--- config.mk ---
export PLATFORM = asap7
export DESIGN_NAME = uart_char_rx
export DESIGN_NICKNAME = d
export VERILOG_FILES = /design/src/rtl/uart_pkg.sv /design/src/rtl/uart_baud_tick.sv /design/src/rtl/uart_char_rx.sv
export SDC_FILE = /design/constraint.sdc
export NUM_CORES = 1
export LEC_CHECK = 0
export BUFFER_PORTS_ARGS = -buffer_cell BUFx2_ASAP7_75t_R
export CORE_MARGIN = 2.5
export CORE_UTILIZATION = 55
export CORNER = TC
export DETAILED_ROUTE_END_ITERATION = 10
export PLACE_DENSITY = 0.76
export SYNTH_ARGS = -nofsm -noshare
export SYNTH_HDL_FRONTEND = slang
export SYNTH_SLANG_ARGS = --single-unit
--- constraint.sdc ---
# times in ps, capacitances in fF
create_clock -name clk -period 718 [get_ports clk]
set_input_delay 35.9 -clock clk [delete_from_list [all_inputs] [get_ports clk]]
set_output_delay 35.9 -clock clk [all_outputs]
set_load 2 [all_outputs]
--- src/rtl/uart_pkg.sv ---
// Shared types and constants for the UART receive path (and the matching transmitter).
package uart_pkg;

    typedef enum logic [2:0] {
        IDLE,
        START,
        DATA,
        PARITY,
        STOP,
        BREAK
    } rx_state_t;

    localparam int DATA_BITS = 8;
    localparam int CHAR_BITS = 7;

    // Clocks per oversample tick, truncated.
    function automatic int calc_div(input int clk_freq, input int baud, input int oversample);
        return clk_freq / (baud * oversample);
    endfunction

endpackage

--- src/rtl/uart_baud_tick.sv ---
// Oversample tick generator: one-cycle tick every DIV clocks, phase reset by clr.
module uart_baud_tick #(
    parameter int DIV = 27
) (
    input  logic clk,
    input  logic rst_n,
    input  logic clr,
    output logic tick
);
    localparam int CW = (DIV > 1) ? $clog2(DIV) : 1;
    localparam logic [CW-1:0] LAST = CW'(DIV - 1);

    logic [CW-1:0] cnt;

    assign tick = (cnt == LAST);

    always_ff @(posedge clk or negedge rst_n) begin
        if (!rst_n)
            cnt <= '0;
        else if (clr || tick)
            cnt <= '0;
        else
            cnt <= cnt + 1'b1;
    end

endmodule

--- src/rtl/uart_char_rx.sv ---
// 8N1 serial receiver feeding the 7-bit character display; optional even parity
// bit and parity_err output when UART_RX_PARITY_EN is defined.
module uart_char_rx
    import uart_pkg::*;
#(
    parameter int CLK_FREQ   = 50000000,
    parameter int BAUD       = 115200,
    parameter int OVERSAMPLE = 16
) (
    input  logic                 clk,
    input  logic                 rst_n,
    input  logic                 rx,
    output logic [CHAR_BITS-1:0] char,
    output logic                 char_valid,
    output logic                 frame_err,
`ifdef UART_RX_PARITY_EN
    output logic                 parity_err,
`endif
    output logic                 busy
);
    localparam int DIV = calc_div(CLK_FREQ, BAUD, OVERSAMPLE);
    localparam int SW  = $clog2(OVERSAMPLE);
    localparam int BW  = $clog2(DATA_BITS);
    localparam logic [SW-1:0] HALF_LAST = SW'(OVERSAMPLE / 2 - 1);
    localparam logic [SW-1:0] FULL_LAST = SW'(OVERSAMPLE - 1);
    localparam logic [BW-1:0] BIT_LAST  = BW'(DATA_BITS - 1);

    rx_state_t            state, state_nxt;
    logic                 sync1, rx_s;
    logic                 tick;
    logic [SW-1:0]        scnt;
    logic [BW-1:0]        bcnt;
    logic [DATA_BITS-1:0] shreg;
    logic                 half_pt, full_pt;
    logic                 good, ferr;
`ifdef UART_RX_PARITY_EN
    logic                 par_bad, perr;
`endif

    // Tick phase restarts at the start edge so every sample lands mid-bit.
    uart_baud_tick #(.DIV(DIV)) u_tick (
        .clk   (clk),
        .rst_n (rst_n),
        .clr   (state == IDLE),
        .tick  (tick)
    );

    assign half_pt = tick && (scnt == HALF_LAST);
    assign full_pt = tick && (scnt == FULL_LAST);
    assign busy    = (state != IDLE);

    always_comb begin
        state_nxt = state;
        good      = 1'b0;
        ferr      = 1'b0;
`ifdef UART_RX_PARITY_EN
        perr      = 1'b0;
`endif
        case (state)
            IDLE:  if (!rx_s) state_nxt = START;
            START: if (half_pt) state_nxt = rx_s ? IDLE : DATA;
            DATA:  if (full_pt && bcnt == BIT_LAST)
`ifdef UART_RX_PARITY_EN
                       state_nxt = PARITY;
            PARITY: if (full_pt) state_nxt = STOP;
`else
                       state_nxt = STOP;
`endif
            STOP: if (full_pt) begin
                if (rx_s) begin
                    state_nxt = IDLE;
`ifdef UART_RX_PARITY_EN
                    good = !par_bad;
                    perr = par_bad;
`else
                    good = 1'b1;
`endif
                end else begin
                    state_nxt = BREAK;
                    ferr      = 1'b1;
                end
            end
            BREAK: if (rx_s) state_nxt = IDLE;
            default: state_nxt = IDLE;
        endcase
    end

    always_ff @(posedge clk or negedge rst_n) begin
        if (!rst_n) begin
            sync1      <= 1'b1;
            rx_s       <= 1'b1;
            state      <= IDLE;
            scnt       <= '0;
            bcnt       <= '0;
            shreg      <= '0;
            char       <= '0;
            char_valid <= 1'b0;
            frame_err  <= 1'b0;
`ifdef UART_RX_PARITY_EN
            par_bad    <= 1'b0;
            parity_err <= 1'b0;
`endif
        end else begin
            sync1      <= rx;
            rx_s       <= sync1;
            state      <= state_nxt;
            char_valid <= good;
            frame_err  <= ferr;
`ifdef UART_RX_PARITY_EN
            parity_err <= perr;
`endif
            if (good)
                char <= shreg[CHAR_BITS-1:0];

            if (state == IDLE || (state == START && half_pt))
                scnt <= '0;
            else if (tick)
                scnt <= (scnt == FULL_LAST) ? '0 : scnt + 1'b1;

            if (state == IDLE)
                bcnt <= '0;
            else if (state == DATA && full_pt)
                bcnt <= bcnt + 1'b1;

            // LSB arrives first, so shift in from the top.
            if (state == DATA && full_pt)
                shreg <= {rx_s, shreg[DATA_BITS-1:1]};

`ifdef UART_RX_PARITY_EN
            if (state == IDLE)
                par_bad <= 1'b0;
            else if (state == PARITY && full_pt)
                par_bad <= rx_s ^ (^shreg);
`endif
        end
    end

endmodule

---- Yosys cells after proc, flatten, opt, wreduce, memory -nomap -nowiden ----
Index checks and enable logic that the tools add are counted.
operators by class
  mux-type cells .......................... 20
  equal/unequal tests ..................... 13
  add/sub/neg operators ................... 3
  reductions and logical operators ........ 12
operator list
  cell                                                  count
  2-to-1 mux 3 bit                                      8
  case mux 3 bit (5 select lines)                       1
  2-to-1 mux 4 bit                                      3
  inequality test 2 bit (second input constant)         5
  equality test 3 bit (second input constant)           3
  2-to-1 mux 1 bit                                      6
  adder 5 x 1 -> 5 bit (second input constant)          1
  equality test 5 bit (second input constant)           1
  logical AND 1 bit                                     5
  2-to-1 mux 5 bit                                      1
  AND reduction 5 bit                                   1
  adder 4 x 1 -> 4 bit (second input constant)          1
  equality test 4 x 3 -> 1 bit (second input constant)  1
  equality test 4 bit (second input constant)           1
  nonzero test 2 bit                                    2
  adder 3 x 1 -> 3 bit (second input constant)          1
  equality test 3 x 1 -> 1 bit (second input constant)  1
  equality test 3 x 2 -> 1 bit (second input constant)  1
  logical NOT 3 bit                                     1
  nonzero test 3 bit                                    1
  logical OR 1 bit                                      2
  2-to-1 mux 2 bit                                      1
storage, ports and cells
  output and inout port bits .............. 10
  input port bits ......................... 3
  register bits after elaboration ......... 34
  word-level logic and storage cells ...... 58

---- Logic depth before layout (Yosys ltp) ----
Gate-level depths: netlist of the first run.
  word-level depth ........................ 5
  mapped depth ............................ 8
  mapped depth without buffers ............ 6

---- By module ----
Synthesis of the first run repeated with hierarchy kept, for this count alone.
unflattened totals
  cells, all modules ...................... 171
  area total of the unflattened synthesis .. 25.865 um^2
by module, submodules not included
  module          sequential area each (um^2)  instances  area an instance (um^2)  cells each
  uart_char_rx    10.993                       1          21.608                   138
  uart_baud_tick  1.895                        1          4.257                    33

---- Worst setup path before layout of the first run ----
Ideal clock, no wire load.
  kind .................................... register to register
  start point ............................. register u_tick.cnt[0]
  end point ............................... register bcnt[1]
  setup slack ............................. 413.3 ps
  required time ........................... 696.8 ps
  buffers on the path ..................... 2
  period minus slack after synthesis ...... 304.7 ps
  arrival time ............................ 283.5 ps
  library setup time ...................... 21.2 ps
  cell stages (with the launch flop) ...... 9
  cells stage by stage .................... DFFASRHQNx1 INVx2 OR5x1 BUFx6f OR3x2 OR2x2 BUFx6f OAI21x1 AND3x2
between the ends
  longest elaborated chain between the ends .. 4
ends and longest elaborated chain
  element                              line                  text
  from (decl)                          uart_baud_tick.sv:13  logic [CW-1:0] cnt;
  from (signal assigned)               uart_baud_tick.sv:23  cnt <= cnt + 1'b1;
  equality test 5 bit                  uart_baud_tick.sv:15  assign tick = (cnt == LAST);
  logical AND 1 bit                    uart_char_rx.sv:49    assign full_pt = tick && (scnt == FULL_LAST);
  logical AND 1 bit                    uart_char_rx.sv:122   else if (state == DATA && full_pt)
  nonzero test 2 bit (no source line)  --
  to (signal assigned)                 uart_char_rx.sv:123   bcnt <= bcnt + 1'b1;
  to (decl)                            uart_char_rx.sv:32    logic [BW-1:0] bcnt;
Every way passes these cells.
A chain may end at the register's enable or synchronous reset.

---- Worst setup path in the final report of the first run ----
  start point ............................. register u_tick.cnt[0]
  end point ............................... register char[5]
between the ends
  longest elaborated chain between the ends .. 4
ends and longest elaborated chain
  element               line                  text
  equality test 5 bit   uart_baud_tick.sv:15
  logical AND 1 bit     uart_char_rx.sv:49
  2-to-1 mux 1 bit      uart_char_rx.sv:69    STOP: if (full_pt) begin
  2-to-1 mux 1 bit      uart_char_rx.sv:59    case (state)
  to (signal assigned)  uart_char_rx.sv:113   char <= shreg[CHAR_BITS-1:0];
  to (decl)             uart_char_rx.sv:13    output logic [CHAR_BITS-1:0] char,
Every way passes these cells.

==> results.py, run 1 <==
metrics = {
    "status": {
        "status": "completed",
    },
    "critical_path": {
        "worstSetupPathType": "register to register",
        "crit_arrival_ps": 371,
        "r2r_setup_slack_ps": 380,
        "reg2reg_to": "char[5]",
        "worstPathRequired_ps": 751,
        "critPathCapture": "char[5]",
        "crit_slowest_cell": "DFFASRHQNx1",
        "cp_num_buf_inv": 1,
        "critical_path.top_delay_family": "simple AND/OR/NAND/NOR gates",
        "crit_fanout": 14,
        "end_kind": "register",
        "critPathLaunch": "u_tick.cnt[0]",
        "rr_worst_depth": 5,
        "r2r_start": "u_tick.cnt[0]",
        "path_cells": "INVx2, OR5x1, OR3x2, NOR2x1, OA21x2",
        "slowest_delay_ps": 82,
        "startpoint_type": "register",
        "crit_cells": 5,
    },
    "timing": {
        "slew_viol_final": 0,
        "max_freq_mhz": 2960,
        "hold_ws_ps": 5.39,
        "max_slew_margin": 0.525,
        "setup-tns-final_ps": 0,
        "hold_viol_final": 0,
        "skew_ps": 4.14,
        "min_period_ps": 338,
        "tightestPinTransition_ps": 152,
        "setup_viol": 0,
        "rsz0062_at_grt": "false",
        "fin_crit_sh": 0.471,
    },
    "drt": {
        "avgRoutedWirePerCell_um": 1.65,
        "vias_per_cell": 6.23,
        "num_vias": 1558,
        "route.detailed.drc": 0,
        "wl_m3_um": 214,
        "wirelength_um": 413,
        "dr_wl_m4_um": 37,
        "wl_m2_um": 153,
        "dr.first_iter.drc_count": 37,
        "postRouteAntennaNets": 0,
        "dr.pass1.iters": 2,
    },
    "layout": {
        "n_fill_cell": 233,
        "syn2layout_area_growth_pct": 15.5,
        "layout_common_cells": "DFFASRHQNx1 (34), TIEHIx1 (34), INVx1 (20), BUFx2 (19), AND2x2 (13)",
        "layout.nets": 208,
        "finish.instance_area_um2": 28.0,
        "drive_gt1_frac": 0.270,
        "antennaDiodeCount": 0,
    },
    "floorplanning": {
        "die_w_um": 11.6,
        "core-area_um2": 40.9,
        "die-height_um": 11.6,
        "initial_core_util": 0.592,
        "row_count": 23,
        "pin_count": 13,
        "dieArea_um2": 135,
    },
    "placed_design": {
        "dpl-instance-area_um2": 27.3,
        "gp_congestion": 0.487,
        "port-buffer-count": 12,
        "post-dp-hpwl_um": 306,
    },
    "clock_tree": {
        "tritoncts": "built",
        "numCtsBuffers": 5,
        "root_buffer": "BUFx2",
        "clockBufferDepth": 2,
        "clk_pin_slew_ps": 28,
        "cts.sinks": 34,
        "clk_latency_ps": 51,
        "h-tree-depth": 2,
    },
    "synthesis": {
        "synth_seq_cells": 34,
        "ys_warn_count": 1,
        "seq_area_frac_synth": 0.532,
        "syn-mean-instance-area_um2": 0.154,
        "netlist_area_um2": 24.2,
        "async_reset_ff_frac": 1.00,
        "syn_inst": 157,
        "synth_cell_types": 33,
        "synthFlopType": "DFFASRHQNx1",
    },
    "power_and_ir_drop": {
        "total_leakage_power_nw": 21.4,
        "vdd_drop_max_mv": 0.826,
        "powerDensity_nw_per_um2": 2340,
    },
    "grt": {
        "grt_pass1_wl_um": 648,
        "overflow": 0,
        "grt_max_degree": 35,
        "grt_pass1_vias": 1377,
        "grt_usage": 0.0372,
    },
    "run": {
        "maxCapViolCount": 0,
    },
    "min_path": {
        "hold_path_class": "input port to asynchronous set/reset pin",
    },
}
[repair_timing]
action | in CTS | in global routing
hold buffers | 2 | 0
gates resized for setup | 0 | 0
endpoints found under the hold margin | 1 | 0
setup buffers | 0 | 0
[sequential cells by signal, summed over array words and instances (netlist names), 3 cells and up]
register	count
bcnt	3
u_tick.cnt	5
shreg	8
char	7
scnt	4
state	3
[per-stage QoR]
stage	utilization	setup slack, ps	std cells	power, mW
3_3_place_gp	0.667	397	242	0.0375
4_1_cts	0.684	384	250	0.0658
2_1_floorplan	-	413	190	0.0363
5_1_grt	0.684	375	250	0.0678
6_report	0.684	380	250	0.0655
3_5_place_dp	0.667	388	242	0.0376
[final cells by class]
cell class,instances,area [µm²],share of cell area
inverters,21,0.933,0.0334
clock buffers,6,0.539,0.0193
multi-input cells,95,9.77,0.349
repair buffers,14,1.02,0.0365
tie cells,34,1.49,0.0532
well taps,46,1.34,0.0479
flip-flops and latches,34,12.9,0.461
[cells by family after synthesis]
| logic type | after synthesis | share of synthesized area |
|---|---|---|
| AND/OR/NAND/NOR | 62 | 0.236 |
| flip-flops | 34 | 0.532 |
| AO/OA/AOI/OAI | 28 | 0.134 |
| buffers and inverters | 27 | 0.0632 |
| XOR/XNOR | 5 | 0.0337 |
| other | 1 | 0.00181 |
[how the worst min path moves through the flow]
stage	start	end	depth (start not counted)
after floorplan	rst_n	rx_s	0
after global placement	rx	sync1	1
after detailed placement	rx	sync1	1
after CTS	rst_n	char[4]	1
after global routing	rst_n	char[1]	1
final	rst_n	char[1]	1
[synth_stat cells, types with 2 or more instances]
| cell | number | share of area |
|---|---|---|
| OA21x2 | 8 | 0.034 |
| AOI21x1 | 8 | 0.039 |
| NOR2x1 | 7 | 0.025 |
| BUFx2 | 3 | 0.0090 |
| XOR2x2 | 3 | 0.020 |
| INVx1 | 20 | 0.036 |
| OR2x2 | 4 | 0.014 |
| BUFx6f | 2 | 0.012 |
| AND2x2 | 13 | 0.047 |
| DFFASRHQNx1 | 34 | 0.53 |
| OAI21x1 | 3 | 0.014 |
| AND5x1 | 2 | 0.0096 |
| OR3x1 | 5 | 0.018 |
| NAND2x1 | 12 | 0.043 |
| OR4x1 | 3 | 0.013 |
| AO21x1 | 4 | 0.014 |
| AND3x1 | 9 | 0.032 |
| OR5x1 | 2 | 0.0096 |
[power breakdown]
part	total, mW	switching (mW)	leakage (nW)	internal [mW]
Clock	0.0288	0.0170	0.580	0.0118
Sequential	0.0338	0.000236	5.20	0.0336
Combinational	0.00287	0.00248	15.7	0.000374
Total	0.0655	0.0197	21.4	0.0457
[per-layer routing]
metal	vias up	global-route usage	share of wire
M1	570	-	-
M2	886	0.0782	0.37
M3	90	0.0744	0.52
M4	12	0.0156	0.090
M5	0	0.0126	0.015
M6	0	0	0
M7	-	0	0
(Power assumes the default switching activity.)
==> run 2: changes to the inputs <==
Settings changed: CORE_UTILIZATION 55 to 54, PLACE_DENSITY 0.76 to 0.77.
Clock period 718 ps to 290 ps, I/O delays scaled along.
==> results.py, run 2 (synthesis gave the netlist of run 1 again) <==
metrics = {
    "power_and_ir_drop": {
        "total_leakage_power_nw": 24.8,
        "clkPwrFrac": 0.501,
        "intPower_uw": 131,
        "p_comb_frac": 0.041,
        "vdd_drop_max_mv": 1.48,
        "finalPower_uw": 182,
        "p_sw_uw": 51.4,
        "powerDensity_nw_per_um2": 6150,
        "switching_share": 0.282,
        "p_seq_frac": 0.458,
    },
    "timing": {
        "hold_ws_ps": -1.91,
        "min_period_ps": 281,
        "rsz0062_at_grt": "false",
        "slew_viol_final": 0,
        "skew_ps": 4.80,
        "hold_viol_final": 2,
        "max_slew_margin": 0.516,
        "worst_slack_ps": 9.16,
        "tightestPinTransition_ps": 155,
        "setup-tns-final_ps": 0,
        "setup_viol": 0,
        "max_freq_mhz": 3560,
        "fin_crit_sh": 0.968,
    },
    "grt": {
        "grt_pass1_wl_um": 676,
        "grt_usage": 0.0377,
        "grt_pass1_vias": 1510,
        "grt_max_degree": 35,
        "overflow": 0,
    },
    "clock_tree": {
        "cts_resized": 0,
        "clk_pin_slew_ps": 31,
        "h-tree-depth": 2,
        "root_buffer": "BUFx2",
        "clk_latency_ps": 52,
        "postCtsSetupBuffers": 0,
        "numCtsBuffers": 5,
        "cts.sinks": 34,
        "tritoncts": "built",
        "clockBufferDepth": 2,
        "hold_buffers": 4,
    },
    "critical_path": {
        "cp_num_buf_inv": 2,
        "crit_fanout": 7,
        "path_cells": "INVx1, OR5x1, BUFx3, AND2x2, OR3x1, NAND2x1, AND3x1",
        "worstSetupPathType": "register to register",
        "worstPathRequired_ps": 324,
        "startpoint_type": "register",
        "end_kind": "register",
        "crit_arrival_ps": 315,
        "critical_path.top_delay_family": "simple AND/OR/NAND/NOR gates",
        "slowest_delay_ps": 64,
        "crit_slowest_cell": "DFFASRHQNx1",
    },
    "layout": {
        "n_fill_cell": 203,
        "syn2layout_area_growth_pct": 22.5,
        "layout_common_cells": "DFFASRHQNx1 (34), TIEHIx1 (34), BUFx2 (22), INVx1 (20), BUFx3 (14)",
        "layout.nets": 224,
        "top_regs": "shreg x8, char x7, u_tick.cnt x5",
        "utilization": 0.690,
        "regMostFlops": "shreg",
        "antennaDiodeCount": 0,
        "instances_no_fill": 270,
        "finish.instance_area_um2": 29.7,
        "largest_reg_flops": 8,
        "drive_gt1_frac": 0.329,
    },
    "drt": {
        "num_vias": 1545,
        "avgRoutedWirePerCell_um": 1.49,
        "route.detailed.drc": 0,
        "postRouteAntennaNets": 0,
        "wirelength_um": 401,
        "dr.pass1.iters": 3,
        "dr.first_iter.drc_count": 26,
        "vias_per_cell": 5.72,
    },
    "run": {
        "maxCapViolCount": 0,
    },
    "placed_design": {
        "gp_congestion": 0.506,
        "post-dp-hpwl_um": 306,
        "placed_cells": 258,
        "dpl-instance-area_um2": 28.6,
        "dp_slack_ps": 15.0,
        "port-buffer-count": 12,
    },
    "floorplanning": {
        "die-height_um": 11.7,
        "pin_count": 13,
        "initial_core_util": 0.563,
        "die_w_um": 11.7,
        "row_count": 24,
        "core-area_um2": 43.0,
        "dieArea_um2": 137,
    },
    "min_path": {
        "hold_path_class": "input port to asynchronous set/reset pin",
    },
    "status": {
        "status": "finished, violations left",
        "failed_checks": "negative hold slack",
    },
}
## run 2: per-layer routing
| layer | GRT usage | vias to the layer above | wire [µm] |
|---|---|---|---|
| M5 | 0.0137 | 0 | 11 |
| M3 | 0.0750 | 76 | 209 |
| M7 | 0 | - | 0 |
| M2 | 0.0765 | 851 | 142 |
| M6 | 0 | 0 | 0 |
| M4 | 0.0187 | 13 | 38 |
| M1 | - | 605 | - |
## run 2: area by class of cell
type	count	area (µm²)	area share
clock buffers	8	0.816	0.0275
inverters	21	0.933	0.0314
multi-input cells	95	9.77	0.329
flip-flops and latches	34	12.9	0.434
well taps	48	1.40	0.0472
tie cells	34	1.49	0.0501
repair buffers	30	2.39	0.0806
## run 2: power by group through the flow
stage	logic [mW]	clock network (mW)	registers, mW
2_1_floorplan	0.00336	0	0.0864
3_3_place_gp	0.00641	0	0.0865
3_5_place_dp	0.00644	0	0.0865
4_1_cts	0.00732	0.0923	0.0836
5_1_grt	0.00822	0.0964	0.0836
6_report	0.00747	0.0914	0.0836
## run 2: worst reg2reg max path: cells and delay by family (launching register included)
family,cells,stage delay (ps)
buffers and inverters,2,43
flip-flops,1,64
AND/OR/NAND/NOR,5,156
## run 2: worst paths after layout
check / startpoint / slack (ps) / to / depth (start not counted)
min: rst_n / -2 / state[0] / 2
min in group clk: rx / 11 / sync1 / 4
max reg2reg: u_tick.cnt[2] / 9 / scnt[2] / 7
max: u_tick.cnt[2] / 9 / scnt[2] / 7
max in group asynchronous: rst_n / 222 / sync1 / 2
min reg2reg: sync1 / 46 / rx_s / 1
==> run 3: changes to the inputs <==
Settings changed: SYNTH_HIERARCHICAL from default to 1, SYNTH_MINIMUM_KEEP_SIZE from default to 0.
==> results.py, run 3 <==
metrics = {
    "grt": {
        "grt_max_degree": 21,
        "grt_pass1_vias": 1565,
        "grt_pass1_wl_um": 742,
        "overflow": 0,
        "grt_usage": 0.0400,
    },
    "timing": {
        "max_freq_mhz": 3370,
        "max_slew_margin": 0.717,
        "hold_ws_ps": 1.66,
        "worst_slack_ps": -6.80,
        "hold_viol_final": 0,
        "rsz0062_at_grt": "true",
        "tightestPinTransition_ps": 90.5,
        "skew_ps": 4.19,
        "min_period_ps": 297,
        "setup_viol": 7,
        "fin_crit_sh": 1.02,
        "slew_viol_final": 0,
    },
    "drt": {
        "wl_m3_um": 224,
        "num_vias": 1713,
        "dr.pass1.iters": 2,
        "dr.first_iter.drc_count": 79,
        "postRouteAntennaNets": 0,
        "avgRoutedWirePerCell_um": 1.55,
        "dr_wl_m4_um": 36,
        "wirelength_um": 439,
        "wl_m2_um": 172,
        "route.detailed.drc": 0,
        "vias_per_cell": 6.03,
    },
    "critical_path": {
        "crit_cells": 8,
        "startpoint_type": "register",
        "slowest_delay_ps": 66,
        "crit_fanout": 9,
        "crit_arrival_ps": 332,
        "end_kind": "register",
        "cp_num_buf_inv": 2,
        "path_cells": "OR2x2, OR3x1, NOR2x1, INVx1, OR5x1, BUFx6f, OA21x2, AOI21x1",
        "worstPathRequired_ps": 325,
        "rr_worst_depth": 8,
        "crit_slowest_cell": "DFFASRHQNx1",
        "critical_path.top_delay_family": "simple AND/OR/NAND/NOR gates",
        "worstSetupPathType": "register to register",
    },
    "layout": {
        "n_fill_cell": 210,
        "finish.instance_area_um2": 31.3,
        "layout_common_cells": "DFFASRHQNx1 (34), TIEHIx1 (34), INVx1 (24), BUFx2 (23), AND3x1 (16)",
        "drive_gt1_frac": 0.305,
        "multi_input_area_um2": 10.8,
        "syn2layout_area_growth_pct": 21.2,
        "regArea_um2": 12.9,
        "top_regs": "shreg x8, char x7, u_tick/cnt x5",
        "regMostFlops": "shreg",
        "largest_reg_flops": 8,
        "antennaDiodeCount": 0,
        "layout.nets": 238,
    },
    "min_path": {
        "hold_path_class": "input port to asynchronous set/reset pin",
    },
    "synthesis": {
        "yosysTopAreaCell": "DFFASRHQNx1",
        "syn-mean-instance-area_um2": 0.151,
        "synth_seq_cells": 34,
        "netlist_area_um2": 25.9,
        "synthFlopType": "DFFASRHQNx1",
        "yosys-top-cells-area": "DFFASRHQNx1 (50%), AOI21x1 (6.8%), AND3x1 (5.4%)",
        "ys_warn_count": 33,
        "synth_cell_types": 33,
        "synth_common_cells": "DFFASRHQNx1 (34), INVx1 (24), AND3x1 (16)",
        "async_reset_ff_frac": 1.00,
        "synth_most_common_cell": "DFFASRHQNx1",
        "syn_inst": 171,
        "synth_top_area_frac": 0.498,
        "seq_area_frac_synth": 0.498,
    },
    "clock_tree": {
        "tritoncts": "built",
        "clk_pin_slew_ps": 35,
        "clockBufferDepth": 2,
        "numCtsBuffers": 5,
        "h-tree-depth": 2,
        "clk_latency_ps": 52,
        "root_buffer": "BUFx2",
        "cts.sinks": 34,
    },
    "floorplanning": {
        "die_w_um": 11.9,
        "die-height_um": 11.9,
        "pin_count": 13,
        "row_count": 24,
        "initial_core_util": 0.582,
        "dieArea_um2": 142,
        "core-area_um2": 44.4,
    },
    "power_and_ir_drop": {
        "clkPwrFrac": 0.503,
        "p_sw_uw": 55.8,
        "vdd_drop_max_mv": 2.19,
        "p_seq_frac": 0.447,
        "total_leakage_power_nw": 25.9,
        "p_comb_frac": 0.050,
        "finalPower_uw": 186,
        "switching_share": 0.300,
        "intPower_uw": 130,
        "powerDensity_nw_per_um2": 5930,
    },
    "placed_design": {
        "dpl-instance-area_um2": 29.8,
        "dp_slack_ps": -6.88,
        "post-dp-hpwl_um": 339,
        "gp_congestion": 0.553,
        "port-buffer-count": 12,
    },
    "run": {
        "maxCapViolCount": 0,
    },
    "status": {
        "failed_checks": "negative setup slack",
        "status": "finished, violations left",
    },
}
## run 3: changes by cell type after synthesis, moves of 3 or more
cell,previous run,this run
NAND2x1,12,4
AND3x1,9,16
AOI21x1,8,15
AND2x2,13,8
AND4x1,1,5
INVx1,20,24
OAI21x1,3,7
AO21x1,4,7
BUFx2,3,0
OR2x2,4,1
OR3x1,5,8
OR4x1,3,0
## run 3: layout make-up
class | instances | share of cell area
Timing Repair Buffer | 33 | 0.0874
Clock buffer | 7 | 0.0237
Sequential cell | 34 | 0.411
Tie cell | 34 | 0.0474
Tap cell | 48 | 0.0447
Multi-Input combinational cell | 101 | 0.345
Clock inverter | 1 | 0.00279
Inverter | 26 | 0.0381
## run 3: power groups by stage
stage	logic, mW	registers (mW)	clock network (mW)
after global routing	0.0101	0.0831	0.0985
after floorplan	0.00439	0.0863	0
after global placement	0.00775	0.0862	0
after CTS	0.00917	0.0831	0.0941
final	0.00927	0.0831	0.0934
after detailed placement	0.00783	0.0862	0
## run 3: final timing paths
kind	slack [ps]	end	from
max reg2reg	-7	char[4]	u_tick/cnt[1]
min in group clk	7	sync1	rx
min	2	char[0]	rst_n
max in group asynchronous	220	sync1	rst_n
min reg2reg	46	rx_s	sync1
max	-7	char[4]	u_tick/cnt[1]
## run 3: cells by family after synthesis
kind of cell	share of synthesized area
AO/OA/AOI/OAI	0.184
XOR/XNOR	0.0192
buffers and inverters	0.0834
flip-flops	0.498
other	0.00338
AND/OR/NAND/NOR	0.211
## run 3: what timing repair did
action,in CTS,in global routing
cloned,0,0
hold buffers,6,0
setup buffers,1,1
pin swaps,0,2
endpoints found under the hold margin,21,0
setup endpoints to repair,7,17
gates resized for setup,0,3
## run 3: layer usage
metal / global-route usage / share of wire
M7: 0 / 0
M3: 0.0799 / 0.51
M2: 0.0871 / 0.39
M5: 0.00881 / 0.016
M4: 0.0181 / 0.082
M6: 0 / 0
## run 3: per-stage QoR
step / utilization / cells / setup TNS [ps]
2_1_floorplan: - / 203 / -169
5_1_grt: 0.705 / 284 / -104
4_1_cts: 0.702 / 283 / -21.5
3_5_place_dp: 0.671 / 268 / -42.5
6_report: 0.705 / 284 / -40.7
3_3_place_gp: 0.671 / 268 / -14.4
## run 3: worst reg2reg max path: stages (launching register included)
cell	delay, ps
DFFASRHQNx1	66
OR2x2	30
OR3x1	35
NOR2x1	20
INVx1	16
OR5x1	49
BUFx6f	25
OA21x2	27
AOI21x1	12
